[config.mk]
export PLATFORM = ihp-sg13g2
export DESIGN_NAME = gray_counter
export DESIGN_NICKNAME = d
export VERILOG_FILES = /design/src/rtl/gray_counter_pkg.sv /design/src/rtl/gray_2_bin.sv /design/src/rtl/gray_counter.sv
export SDC_FILE = /design/constraint.sdc
export NUM_CORES = 1
export LEC_CHECK = 0
export ABC_AREA = 1
export BUFFER_PORTS_ARGS = -buffer_cell sg13g2_buf_2
export CORE_MARGIN = 20
export CORE_UTILIZATION = 58
export DETAILED_ROUTE_END_ITERATION = 10
export GPL_TIMING_DRIVEN = 0
export PLACE_DENSITY = 0.87
export SLEW_MARGIN = 20
export SYNTH_ARGS = -nofsm -noshare
export SYNTH_HDL_FRONTEND = slang
export SYNTH_SLANG_ARGS = --single-unit
export TNS_END_PERCENT = 1
[constraint.sdc]
create_clock -name clk_i -period 2.9 [get_ports clk_i]
set_clock_uncertainty 0.15 [all_clocks]
set_input_delay 0.29 -clock clk_i [delete_from_list [all_inputs] [get_ports clk_i]]
set_output_delay 0.29 -clock clk_i [all_outputs]
set_load 0.03 [all_outputs]
[src/rtl/gray_counter_pkg.sv]
// Shared types and limits for the Gray-code counter.
package gray_counter_pkg;

    typedef enum logic {
        DOWN = 1'b0,
        UP   = 1'b1
    } count_dir_e;

    localparam int WIDTH_MIN = 2;
    localparam int WIDTH_MAX = 32;

endpackage

[src/rtl/gray_2_bin.sv]
// Combinational Gray-to-binary converter: bin[i] is the XOR of gray[WIDTH-1:i].
module gray_2_bin #(
    parameter int WIDTH = 8
) (
    input  logic [WIDTH-1:0] gray,
    output logic [WIDTH-1:0] bin
);

    always_comb begin
        bin = '0;
        for (int i = 0; i < WIDTH; i++) begin
            bin[i] = ^(gray >> i);
        end
    end

endmodule

[src/rtl/gray_counter.sv]
// Up/down Gray counter with clear, Gray-coded load and terminal count.
// Define GRAY_COUNTER_SAT_EN to saturate at the terminal count instead of wrapping.
module gray_counter
    import gray_counter_pkg::*;
#(
    parameter int          WIDTH     = 8,
    parameter logic [31:0] RESET_VAL = 32'd0
) (
    input  logic             clk_i,
    input  logic             arst_ni,
    input  logic             clear_i,
    input  logic             load_i,
    input  logic [WIDTH-1:0] load_gray_i,
    input  logic             en_i,
    input  logic             dir_i,
    output logic [WIDTH-1:0] bin_o,
    output logic [WIDTH-1:0] gray_o,
    output logic [WIDTH-1:0] gray_next_o,
    output logic             wrap_o,
    output logic             tc_o
);

    if (WIDTH < WIDTH_MIN || WIDTH > WIDTH_MAX) begin : g_bad_width
        $error("gray_counter: WIDTH out of range");
    end

    localparam logic [WIDTH-1:0] RST_BIN  = RESET_VAL[WIDTH-1:0];
    localparam logic [WIDTH-1:0] RST_GRAY = RST_BIN ^ (RST_BIN >> 1);

    count_dir_e       dir;
    logic [WIDTH-1:0] bin_q;
    logic [WIDTH-1:0] gray_q;
    logic             wrap_q;
    logic [WIDTH-1:0] load_bin;
    logic [WIDTH-1:0] bin_step;
    logic [WIDTH-1:0] bin_nxt;
    logic [WIDTH-1:0] gray_nxt;
    logic             wrap_nxt;
    logic             tc;

    gray_2_bin #(.WIDTH(WIDTH)) u_load_conv (
        .gray (load_gray_i),
        .bin  (load_bin)
    );

    assign dir      = count_dir_e'(dir_i);
    assign tc       = (dir == UP) ? (bin_q == '1) : (bin_q == '0);
    assign bin_step = (dir == UP) ? bin_q + 1'b1 : bin_q - 1'b1;

    always_comb begin
        bin_nxt  = bin_q;
        wrap_nxt = 1'b0;
        if (clear_i) begin
            bin_nxt = RST_BIN;
        end else if (load_i) begin
            bin_nxt = load_bin;
        end else if (en_i) begin
`ifdef GRAY_COUNTER_SAT_EN
            if (!tc) begin
                bin_nxt = bin_step;
            end
`else
            bin_nxt  = bin_step;
            wrap_nxt = tc;
`endif
        end
    end

    // Single Gray encoder feeds both the look-ahead output and the register;
    // on load it reproduces load_gray_i exactly.
    assign gray_nxt = bin_nxt ^ (bin_nxt >> 1);

    always_ff @(posedge clk_i or negedge arst_ni) begin
        if (!arst_ni) begin
            bin_q  <= RST_BIN;
            gray_q <= RST_GRAY;
            wrap_q <= 1'b0;
        end else begin
            bin_q  <= bin_nxt;
            gray_q <= gray_nxt;
            wrap_q <= wrap_nxt;
        end
    end

    assign bin_o       = bin_q;
    assign gray_o      = gray_q;
    assign wrap_o      = wrap_q;
    assign gray_next_o = gray_nxt;
    assign tc_o        = tc;

endmodule

[ihp-sg13g2_excerpts/config.mk]
# Excerpt of ihp-sg13g2/config.mk
# The design's config.mk overrides what is set with ?=.
export DONT_USE_CELLS += \
sg13g2_lgcp_1 \
sg13g2_sighold \
sg13g2_slgcp_1 \
sg13g2_dfrbp_2
export IO_PLACER_V ?= Metal2
export IO_PLACER_H ?= Metal3
export CORE_MARGIN ?= 17.5
export PLACE_DENSITY ?= 0.65
export MIN_ROUTING_LAYER    ?= Metal2
export MAX_ROUTING_LAYER    ?= Metal5
[ihp-sg13g2_excerpts/tech.lef]
# Excerpt of ihp-sg13g2/lef/sg13g2_tech.lef
LAYER Metal2
  TYPE ROUTING ;
  DIRECTION VERTICAL ;
  PITCH 0.48 ;
  WIDTH 0.20 ;
END Metal2
LAYER Metal3
  TYPE ROUTING ;
  DIRECTION HORIZONTAL ;
  PITCH 0.42 ;
  WIDTH 0.20 ;
END Metal3
LAYER Metal4
  TYPE ROUTING ;
  DIRECTION VERTICAL ;
  PITCH 0.48 ;
  WIDTH 0.20 ;
END Metal4
LAYER Metal5
  TYPE ROUTING ;
  DIRECTION HORIZONTAL ;
  PITCH 0.42 ;
  WIDTH 0.20 ;
END Metal5
# Excerpt of ihp-sg13g2/lef/sg13g2_stdcell.lef
SITE CoreSite
  CLASS CORE ;
  SIZE 0.48 BY 3.78 ;
END CoreSite
[ihp-sg13g2_excerpts/setRC.tcl]
# Excerpt of ihp-sg13g2/setRC.tcl
# kohm/um and pF/um, for estimates until the routed wires are extracted.
set_layer_rc -layer Metal2 -resistance 2.53519E-03 -capacitance 1.69121E-04
set_layer_rc -layer Metal3 -resistance 1.54329E-03 -capacitance 1.82832E-04
set_layer_rc -layer Metal4 -resistance 6.31424E-04 -capacitance 1.66454E-04
set_layer_rc -layer Metal5 -resistance 6.84051E-04 -capacitance 8.57431E-05
set_wire_rc -signal -resistance 2.07259E-03 -capacitance 1.73072E-04
set_wire_rc -clock -resistance 2.48603E-03 -capacitance 1.44812E-04
[ihp-sg13g2_excerpts/cells.lib]
/* Excerpt of the cell library that the flow read, with its values unchanged. It holds, for a
   selection of cell families, the type with the most instances after synthesis (run 1). It also
   covers part of the worst setup path after layout (run 1). Delay tables are given for some arcs of
   that path, cut to the rows and columns near its slews and loads. The other tables are samples,
   cut to their first index points. Everything else is left out. */
/* ihp-sg13g2/lib/sg13g2_stdcell_typ_1p20V_25C.lib */
library (sg13g2_stdcell_typ_1p20V_25C) {
  delay_model : table_lookup;
  capacitive_load_unit (1,pf);
  leakage_power_unit : "1pW";
  time_unit : "1ns";
  voltage_unit : "1V";
  input_threshold_pct_fall : 50;
  input_threshold_pct_rise : 50;
  nom_temperature : 25;
  nom_voltage : 1.2;
  output_threshold_pct_fall : 50;
  output_threshold_pct_rise : 50;
  slew_lower_threshold_pct_fall : 20;
  slew_lower_threshold_pct_rise : 20;
  slew_upper_threshold_pct_fall : 80;
  slew_upper_threshold_pct_rise : 80;
  operating_conditions (sg13g2_stdcell_typ_1p20V_25C) {
    process : 1;
    temperature : 25;
    voltage : 1.2;
  }
  lu_table_template (TIMING_DELAY_7x7ds1) {
    variable_1 : input_net_transition;
    variable_2 : total_output_net_capacitance;
  }
  power_lut_template (passive_POWER_7x1ds1) {
    variable_1 : input_transition_time;
  }
  cell (sg13g2_and2_2) {
    area : 10.8864;
    pin (X) {
      direction : "output";
      function : "(A*B)";
      timing () {
        related_pin : "A";
        timing_sense : positive_unate;
        timing_type : combinational;
        cell_rise (TIMING_DELAY_7x7ds1) {
          index_1 ("0.0186, 0.0966");
          index_2 ("0.001, 0.0468");
          values ( \
            "0.0820807, 0.159907", \
            "0.118442, 0.19711" \
          );
        }
      }
    }
    pin (A) {
      direction : "input";
      capacitance : 0.00253864;
      rise_capacitance : 0.00254264;
      fall_capacitance : 0.00253463;
    }
    pin (B) {
      direction : "input";
      capacitance : 0.00255322;
      rise_capacitance : 0.00261141;
      fall_capacitance : 0.00249503;
    }
  }
  cell (sg13g2_buf_1) {
    area : 7.2576;
    pin (X) {
      direction : "output";
      function : "A";
      timing () {
        related_pin : "A";
        timing_sense : positive_unate;
        timing_type : combinational;
        cell_rise (TIMING_DELAY_7x7ds1) {
          index_1 ("0.0186, 0.0966, 0.174");
          index_2 ("0.001, 0.0234, 0.039, 0.0648, 0.108");
          values ( \
            "0.0497009, 0.115315, 0.158891, 0.230819, 0.350969", \
            "0.0829743, 0.149228, 0.192875, 0.26469, 0.385024", \
            "0.103788, 0.170779, 0.214343, 0.286279, 0.406452" \
          );
        }
      }
    }
    pin (A) {
      direction : "input";
      capacitance : 0.00226339;
      rise_capacitance : 0.00229273;
      fall_capacitance : 0.00223405;
    }
  }
  cell (sg13g2_dfrbpq_1) {
    area : 48.9888;
    cell_leakage_power : 510.516;
    pin (Q) {
      direction : "output";
      function : "IQ";
    }
    pin (CLK) {
      direction : "input";
      capacitance : 0.00276968;
      rise_capacitance : 0.00296935;
      fall_capacitance : 0.00253673;
      internal_power () {
        rise_power (passive_POWER_7x1ds1) {
          index_1 ("0.0186, 0.0966, 0.174");
          values ( \
            "0.0110468, 0.0106605, 0.0106869" \
          );
        }
      }
    }
    pin (D) {
      direction : "input";
      capacitance : 0.00141962;
      rise_capacitance : 0.00140953;
      fall_capacitance : 0.00142972;
    }
    pin (RESET_B) {
      direction : "input";
      capacitance : 0.00508666;
      rise_capacitance : 0.00509659;
      fall_capacitance : 0.00507838;
    }
    ff (IQ,IQN) {
      clear : "RESET_B'";
      clocked_on : "CLK";
      next_state : "D";
    }
  }
  cell (sg13g2_inv_1) {
    area : 5.4432;
    cell_leakage_power : 63.0032;
    pin (Y) {
      direction : "output";
      function : "!(A)";
      timing () {
        related_pin : "A";
        timing_sense : negative_unate;
        timing_type : combinational;
        cell_rise (TIMING_DELAY_7x7ds1) {
          index_1 ("0.0186, 0.0966");
          index_2 ("0.001, 0.0234");
          values ( \
            "0.0205647, 0.0848969", \
            "0.0398334, 0.127379" \
          );
        }
      }
    }
    pin (A) {
      direction : "input";
      capacitance : 0.00286745;
      rise_capacitance : 0.0029192;
      fall_capacitance : 0.00281571;
    }
  }
  cell (sg13g2_nand2_1) {
    area : 7.2576;
    cell_leakage_power : 81.2456;
    pin (Y) {
      direction : "output";
      function : "!(A*B)";
      timing () {
        related_pin : "A";
        timing_sense : negative_unate;
        timing_type : combinational;
        cell_fall (TIMING_DELAY_7x7ds1) {
          index_1 ("0.0186, 0.0966");
          index_2 ("0.001, 0.0234, 0.039");
          values ( \
            "0.0301493, 0.124142, 0.187883", \
            "0.0529312, 0.165599, 0.230177" \
          );
        }
      }
    }
    pin (A) {
      direction : "input";
      capacitance : 0.00288593;
      rise_capacitance : 0.00292764;
      fall_capacitance : 0.00284422;
    }
    pin (B) {
      direction : "input";
      capacitance : 0.00297812;
      rise_capacitance : 0.00309603;
      fall_capacitance : 0.0028602;
    }
  }
  cell (sg13g2_o21ai_1) {
    area : 9.072;
    pin (Y) {
      direction : "output";
      function : "!((A1+A2)*B1)";
      timing () {
        related_pin : "A2";
        timing_sense : negative_unate;
        timing_type : combinational;
        cell_rise (TIMING_DELAY_7x7ds1) {
          index_1 ("0.0186, 0.0966, 0.174");
          index_2 ("0.001, 0.0234");
          values ( \
            "0.0584838, 0.216364", \
            "0.0878974, 0.251992", \
            "0.108542, 0.286795" \
          );
        }
      }
    }
    pin (A1) {
      direction : "input";
      capacitance : 0.00337155;
      rise_capacitance : 0.00346418;
      fall_capacitance : 0.00327892;
    }
    pin (A2) {
      direction : "input";
      capacitance : 0.0033406;
      rise_capacitance : 0.00352754;
      fall_capacitance : 0.00315366;
    }
    pin (B1) {
      direction : "input";
      capacitance : 0.00320963;
      rise_capacitance : 0.00329962;
      fall_capacitance : 0.00311964;
    }
  }
}
## Use of the excerpt's cells after synthesis (run 1)

Cells by type:

| library cell | count | total area (um^2) |
|---|---|---|
| nand2_1 | 31 | 225.0 |
| inv_1 | 19 | 103.4 |
| dfrbpq_1 | 16 | 783.8 |
| o21ai_1 | 8 | 72.6 |
| buf_1 | 3 | 21.8 |
| and2_2 | 1 | 10.9 |
| types not in the excerpt (21) | 97 | 1075.9 |
| total | 175 | 2293.4 |

## Cell delays on the worst setup path of the routed design (run 1)

With extracted wires. A load is pins plus wire; the timer also models wire resistance, so a delay can differ from the table's value at that load.

| start of the path | value |
|---|---|
| path type | input port to output port |
| arrival at the input port | 0.2900 ns |

Arc by arc:

| library cell | pins | edge in and out | wire delay to the input (ns) | input slew (ns) | fanout | load (pF) | cell delay (ns) | output arrival (ns) |
|---|---|---|---|---|---|---|---|---|
| buf_16 | A->X | rise->rise | 0.0002 | 0.0004 | 2 | 0.0087 | 0.0487 | 0.3389 |
| buf_1 | A->X | rise->rise | 0.0001 | 0.0154 | 8 | 0.0529 | 0.1960 | 0.5350 |
| xor2_1 | A->X | rise->fall | 0.0002 | 0.2197 | 3 | 0.0174 | 0.1910 | 0.7262 |
| nor2_2 | A->Y | fall->rise | 0.0001 | 0.1384 | 2 | 0.0072 | 0.0914 | 0.8178 |
| and2_2 | A->X | rise->rise | 0.0000 | 0.0627 | 2 | 0.0142 | 0.1252 | 0.9430 |
| nand2_2 | B->Y | rise->fall | 0.0001 | 0.0482 | 2 | 0.0097 | 0.0624 | 1.0056 |
| o21ai_1 | A2->Y | fall->rise | 0.0001 | 0.0441 | 1 | 0.0041 | 0.0904 | 1.0962 |
| nand2_1 | A->Y | rise->fall | 0.0000 | 0.0835 | 2 | 0.0087 | 0.0866 | 1.1828 |
| o21ai_1 | A2->Y | fall->rise | 0.0001 | 0.0688 | 2 | 0.0116 | 0.1538 | 1.3367 |
| nand2_2 | A->Y | rise->fall | 0.0001 | 0.1477 | 2 | 0.0098 | 0.0828 | 1.4197 |
| inv_1 | A->Y | fall->rise | 0.0001 | 0.0604 | 2 | 0.0059 | 0.0476 | 1.4673 |
| buf_1 | A->X | rise->rise | 0.0000 | 0.0385 | 1 | 0.0031 | 0.0643 | 1.5316 |
| buf_2 | A->X | rise->rise | 0.0000 | 0.0233 | 1 | 0.0328 | 0.1068 | 1.6384 |

| at the end point | value |
|---|---|
| arrival | 1.6389 ns |
| required time | 2.4600 ns |
| slack | 0.8211 ns |

==> results.toml, run 1 <==
[outcome]
status = "finished clean"

[power]
p_leak_nw = 70.1
ir_worst_vdd_mv = 3.41
power_density_nw_per_um2 = 231

[synthesis]
synth.distinct_cells = 27
synth_nets = 189
syn_avg_cell_area_sq_um = 13.1
syn_area_sq_um = 2290
ys_ff_latch = 16
syn_inst = 175
yosys_warnings = 1
yosysSeqAreaShare = 0.342

[worst_setup_path]
critPathKind = "in -> out"
critPathRequiredTime_ns = 2.46
cpMaxStageDelayCell = "buf_1"
startpoint_type = "input pin"
critical_path_arrival_ns = 1.64
cp_cell_sequence = "buf_16 > buf_1 > xor2_1 > nor2_2 > and2_2 > nand2_2 > o21ai_1 > nand2_1 > o21ai_1 > nand2_2 > inv_1 > buf_1 > buf_2"
endpoint_kind = "primary output"
cp_num_cells = 13
worst-path-max-fanout = 8
cp.buffers_inverters = 5
rr_worst_depth = 12
crit_path_max_incr_delay_ns = 0.20
cp_top_family = "buffers and inverters"

[final_layout]
drive_gt1_frac = 0.330
nNetsFinal = 237
area_growth_pct = 17.9
stdcell_count = 221
n_antenna_cell = 0
final_cell_mix = "buf_2 (42), nand2_1 (31), inv_1 (19), nand3_1 (19), dfrbpq_1 (16)"
final_core_util = 0.764
final_common_cell = "buf_2"

[clocking]
root_buffer = "buf_2"
cts_hold_buf = 0
clkLatencyLatePin_ns = 0.18
cts_resized = 0
clk_pin_slew_ns = 0.05
cts_setup_buffers = 0
cts_tree = "done"
clock_path_buffers = 2
htree_levels = 2
numCtsBuffers = 5
clock-sinks = 16

[sta]
worstMarginPinSlew_ns = 0.220
hold_slack_ns = 0.125
setup_tns_ns = 0
period_share = 0.717
finalHoldViolCount = 0
rsz0062_at_grt = "no"
fmax_ghz = 0.481
slew_headroom = 0.912
layout_setup_ws_ns = 0.821
finalCriticalPeriod_ns = 2.08
setup_violations = 0
final-max-slew-violation-count = 0
fanout_violations = 0

[detailed_routing]
firstDrtPassIters = 4
antenna_left = 0
top_layer = "Metal4"
vias = 1277
drt_iter0_drc = 161
routed_wl_um = 4890
metal2_length_um = 2520
drc = 0
avgViaCountPerCell = 5.78
wl_per_cell_um = 22.1
wl_metal3_um = 2140
route.metal4.wl_um = 237

[grt]
grt-ovfl-total = 0
grt_max_degree = 9
antenna_found_initial = 0
grt_usage = 0.0684
grt_pass1_vias = 1304
grt_pass1_wl_um = 8150

[place]
place_hpwl_um = 4150
gp_congestion = 0.530
placedCellCount = 216
preCtsSetupSlack_ns = 0.837
portBuffers = 37

[floorplan]
taps = 0
dieHeight_um = 103
rows = 15
start_util = 0.648
core_sq_um = 3540
dieArea_sq_um = 10600
boundaryPins = 40
die_w_um = 103

[job]
maxCapViolCount = 0

[worst_hold_path]
hold_path.class = "in -> async"
==> cell families (layout without fill, tap and decap cells) <==
family | Yosys count | in the layout | share of synthesized area
AO/OA/AOI/OAI | 26 | 26 | 0.114
XOR/XNOR | 11 | 11 | 0.0696
buffers and inverters | 26 | 72 | 0.0926
flip-flops | 16 | 16 | 0.342
AND/OR/NAND/NOR | 96 | 96 | 0.382
==> per-stage QoR <==
| step | area [sq um] | total power, mW |
|---|---|---|
| 6_report | 2700 | 0.623 |
| 5_1_grt | 2700 | 0.654 |
| 4_1_cts | 2700 | 0.627 |
| 3_5_place_dp | 2660 | 0.547 |
| 3_3_place_gp | 2630 | 0.539 |
| 2_1_floorplan | 2290 | 0.480 |
==> cells in the mapped netlist, drive strengths merged <==
master | number | area share
xnor2 | 4 | 0.025
nand2 | 45 | 0.16
nor2 | 15 | 0.054
nand3b | 4 | 0.022
nand4 | 2 | 0.0095
a21oi | 17 | 0.077
inv | 21 | 0.053
a21o | 1 | 0.0055
xor2 | 7 | 0.044
nor3 | 2 | 0.011
and2 | 3 | 0.013
nor2b | 2 | 0.0079
and4 | 1 | 0.0063
o21ai | 8 | 0.032
nand3 | 19 | 0.075
dfrbpq | 16 | 0.34
buf | 5 | 0.040
nand2b | 3 | 0.019
==> where the power goes <==
part           switching (mW)  internal (mW)
sequential             0.0130          0.329
combinational           0.128         0.0733
clock                  0.0469         0.0341
total                   0.187          0.436
==> area by class of cell <==
class                           count  area (sq um)
Timing Repair Buffer               41           365
Clock buffer                        5          45.4
Sequential cell                    16           784
Fill cell                         162           835
Multi-Input combinational cell    133          1300
Buffer                              5          90.7
Inverter                           21           122
==> sequential cells by signal, summed over array words and instances (netlist names) <==
signal and count:
bin_o 8, gray_o 7, wrap_o 1
==> path summary, 6_finish.rpt <==
kind                                     from                  end  slack [ns]
min in group clk_i                       en_i     wrap_o$_DFF_PN0_        0.14
min reg2reg                bin_o[7]$_DFF_PN0_   bin_o[7]$_DFF_PN0_        0.34
min                                   arst_ni  gray_o[5]$_DFF_PN0_        0.12
max reg2reg                bin_o[1]$_DFF_PN0_  gray_o[4]$_DFF_PN0_        1.40
max in group asynchronous             arst_ni   bin_o[5]$_DFF_PN0_        1.94
max                                     dir_i       gray_next_o[7]        0.82
==> routing by layer <==
layer	up-vias	GRT usage
Metal4	0	0.00318
Metal2	549	0.180
Metal5	-	0
Metal1	672	-
Metal3	56	0.101
Note: power is estimated with default switching activity, not from simulation.
==> run 2, diff against run 1 <==
CORE_UTILIZATION = 54   (was 58)
PLACE_DENSITY = 0.82   (was 0.87)
clock period = 2 ns   (was 2.9 ns; I/O delays follow)
==> results.toml, run 2 (synthesis results as in run 1) <==
[outcome]
status = "finished clean"

[detailed_routing]
avgViaCountPerCell = 5.71
routed_wl_um = 5350
antenna_left = 0
vias = 1335
drt_iter0_drc = 84
wl_per_cell_um = 22.9
drc = 0
firstDrtPassIters = 4

[final_layout]
ff_latch_area_sq_um = 793
fillerInstances = 196
final_core_util = 0.718
largest_reg_flops = 8
stdcell_count = 234
area_growth_pct = 22.7
final_cell_mix = "buf_2 (42), nand2_1 (31), inv_1 (19), nand3_1 (19), buf_1 (19)"
multi_input_area_sq_um = 1300
stdcell_area_sq_um = 2810
nNetsFinal = 250
n_antenna_cell = 0
drive_gt1_frac = 0.338
final_common_cell = "buf_2"

[place]
placedCellCount = 216
place_hpwl_um = 4220
preCtsSetupSlack_ns = 0.0108
portBuffers = 37
place_area_sq_um = 2660
gp_congestion = 0.507

[worst_setup_path]
r2r_start = "bin_o[4]$_DFF_PN0_"
startpoint_type = "input pin"
r2r_slack_ns = 0.52
endpoint_kind = "primary output"
worst-path-max-fanout = 8
critPathRequiredTime_ns = 1.65
critical_path_arrival_ns = 1.54
critPathKind = "in -> out"
timing.rr.end = "gray_o[6]$_DFF_PN0_"
rr_worst_depth = 10

[clocking]
root_buffer = "buf_2"
clock_path_buffers = 2
clk_pin_slew_ns = 0.05
cts_tree = "done"
numCtsBuffers = 5
cts_hold_buf = 0
htree_levels = 2
clkLatencyLatePin_ns = 0.18
clock-sinks = 16

[floorplan]
dieHeight_um = 105
core_sq_um = 3920
boundaryPins = 40
taps = 0
die_w_um = 105
dieArea_sq_um = 11100
start_util = 0.585
rows = 16

[job]
maxCapViolCount = 0

[sta]
setup_tns_ns = 0
finalHoldViolCount = 0
hold_slack_ns = 0.0258
fmax_ghz = 0.529
layout_setup_ws_ns = 0.108
finalCriticalPeriod_ns = 1.89
worstMarginPinSlew_ns = 0.231
fanout_violations = 0
period_share = 0.946
setup_violations = 0
final-max-slew-violation-count = 0
slew_headroom = 0.908

[grt]
grt_pass1_wl_um = 7980
grt_max_degree = 9
grt_pass1_vias = 1228
antenna_found_initial = 0
grt-ovfl-total = 0
grt_usage = 0.0661

[power]
power_mw = 0.922
ir_worst_vdd_mv = 4.19
p_leak_nw = 87.2
power_density_nw_per_um2 = 328

[worst_hold_path]
hold_path.class = "in -> async"
run 2: cell count changes in the layout (fill, tap and decap cells not counted), sizes merged:
cell	before	now
buf	51	64
run 2: critical path, cell delays in order:
cell and delay, ns:
buf_16 0.06, buf_2 0.13, xor2_1 0.14, nor2_2 0.13, nand2_2 0.06, nand2_2 0.05
nand2_2 0.06, o21ai_1 0.09, nand2_1 0.09, o21ai_1 0.19, nand2_2 0.10, inv_1 0.06
buf_1 0.07, buf_4 0.10
run 2: cell type report:
cell class,count,area share
plain buffers,5,0.0322
clock buffers,5,0.0161
multi-input cells,133,0.461
flip-flops and latches,16,0.282
repair buffers,54,0.166
inverters,21,0.0432
run 2: timing repair:
action                     in CTS  in global routing
setup buffers                   0                 13
setup endpoints to repair       0                  4
resized for setup               0                  7
run 2: routing by layer:
layer   vias to the layer above  global-route usage  wire length (um)
Metal4                        0             0.00225               268
Metal5                        -                   0                 0
Metal3                       54              0.0886              2070
Metal2                      585               0.188              3010
Metal1                      696                   -                 -
run 2: power by group:
| group | switching (mW) | internal (mW) |
|---|---|---|
| clock | 0.0659 | 0.0493 |
| combinational | 0.196 | 0.115 |
| sequential | 0.0156 | 0.480 |
run 2: worst max path at each step:
stage,from,end,depth (start not counted)
floorplan,bin_o[1]$_DFF_PN0_,gray_next_o[6],11
global placement,dir_i,gray_next_o[7],12
detailed placement,dir_i,gray_next_o[7],13
CTS,dir_i,gray_next_o[7],13
global route,bin_o[1]$_DFF_PN0_,gray_next_o[7],12
finish,dir_i,gray_next_o[7],14
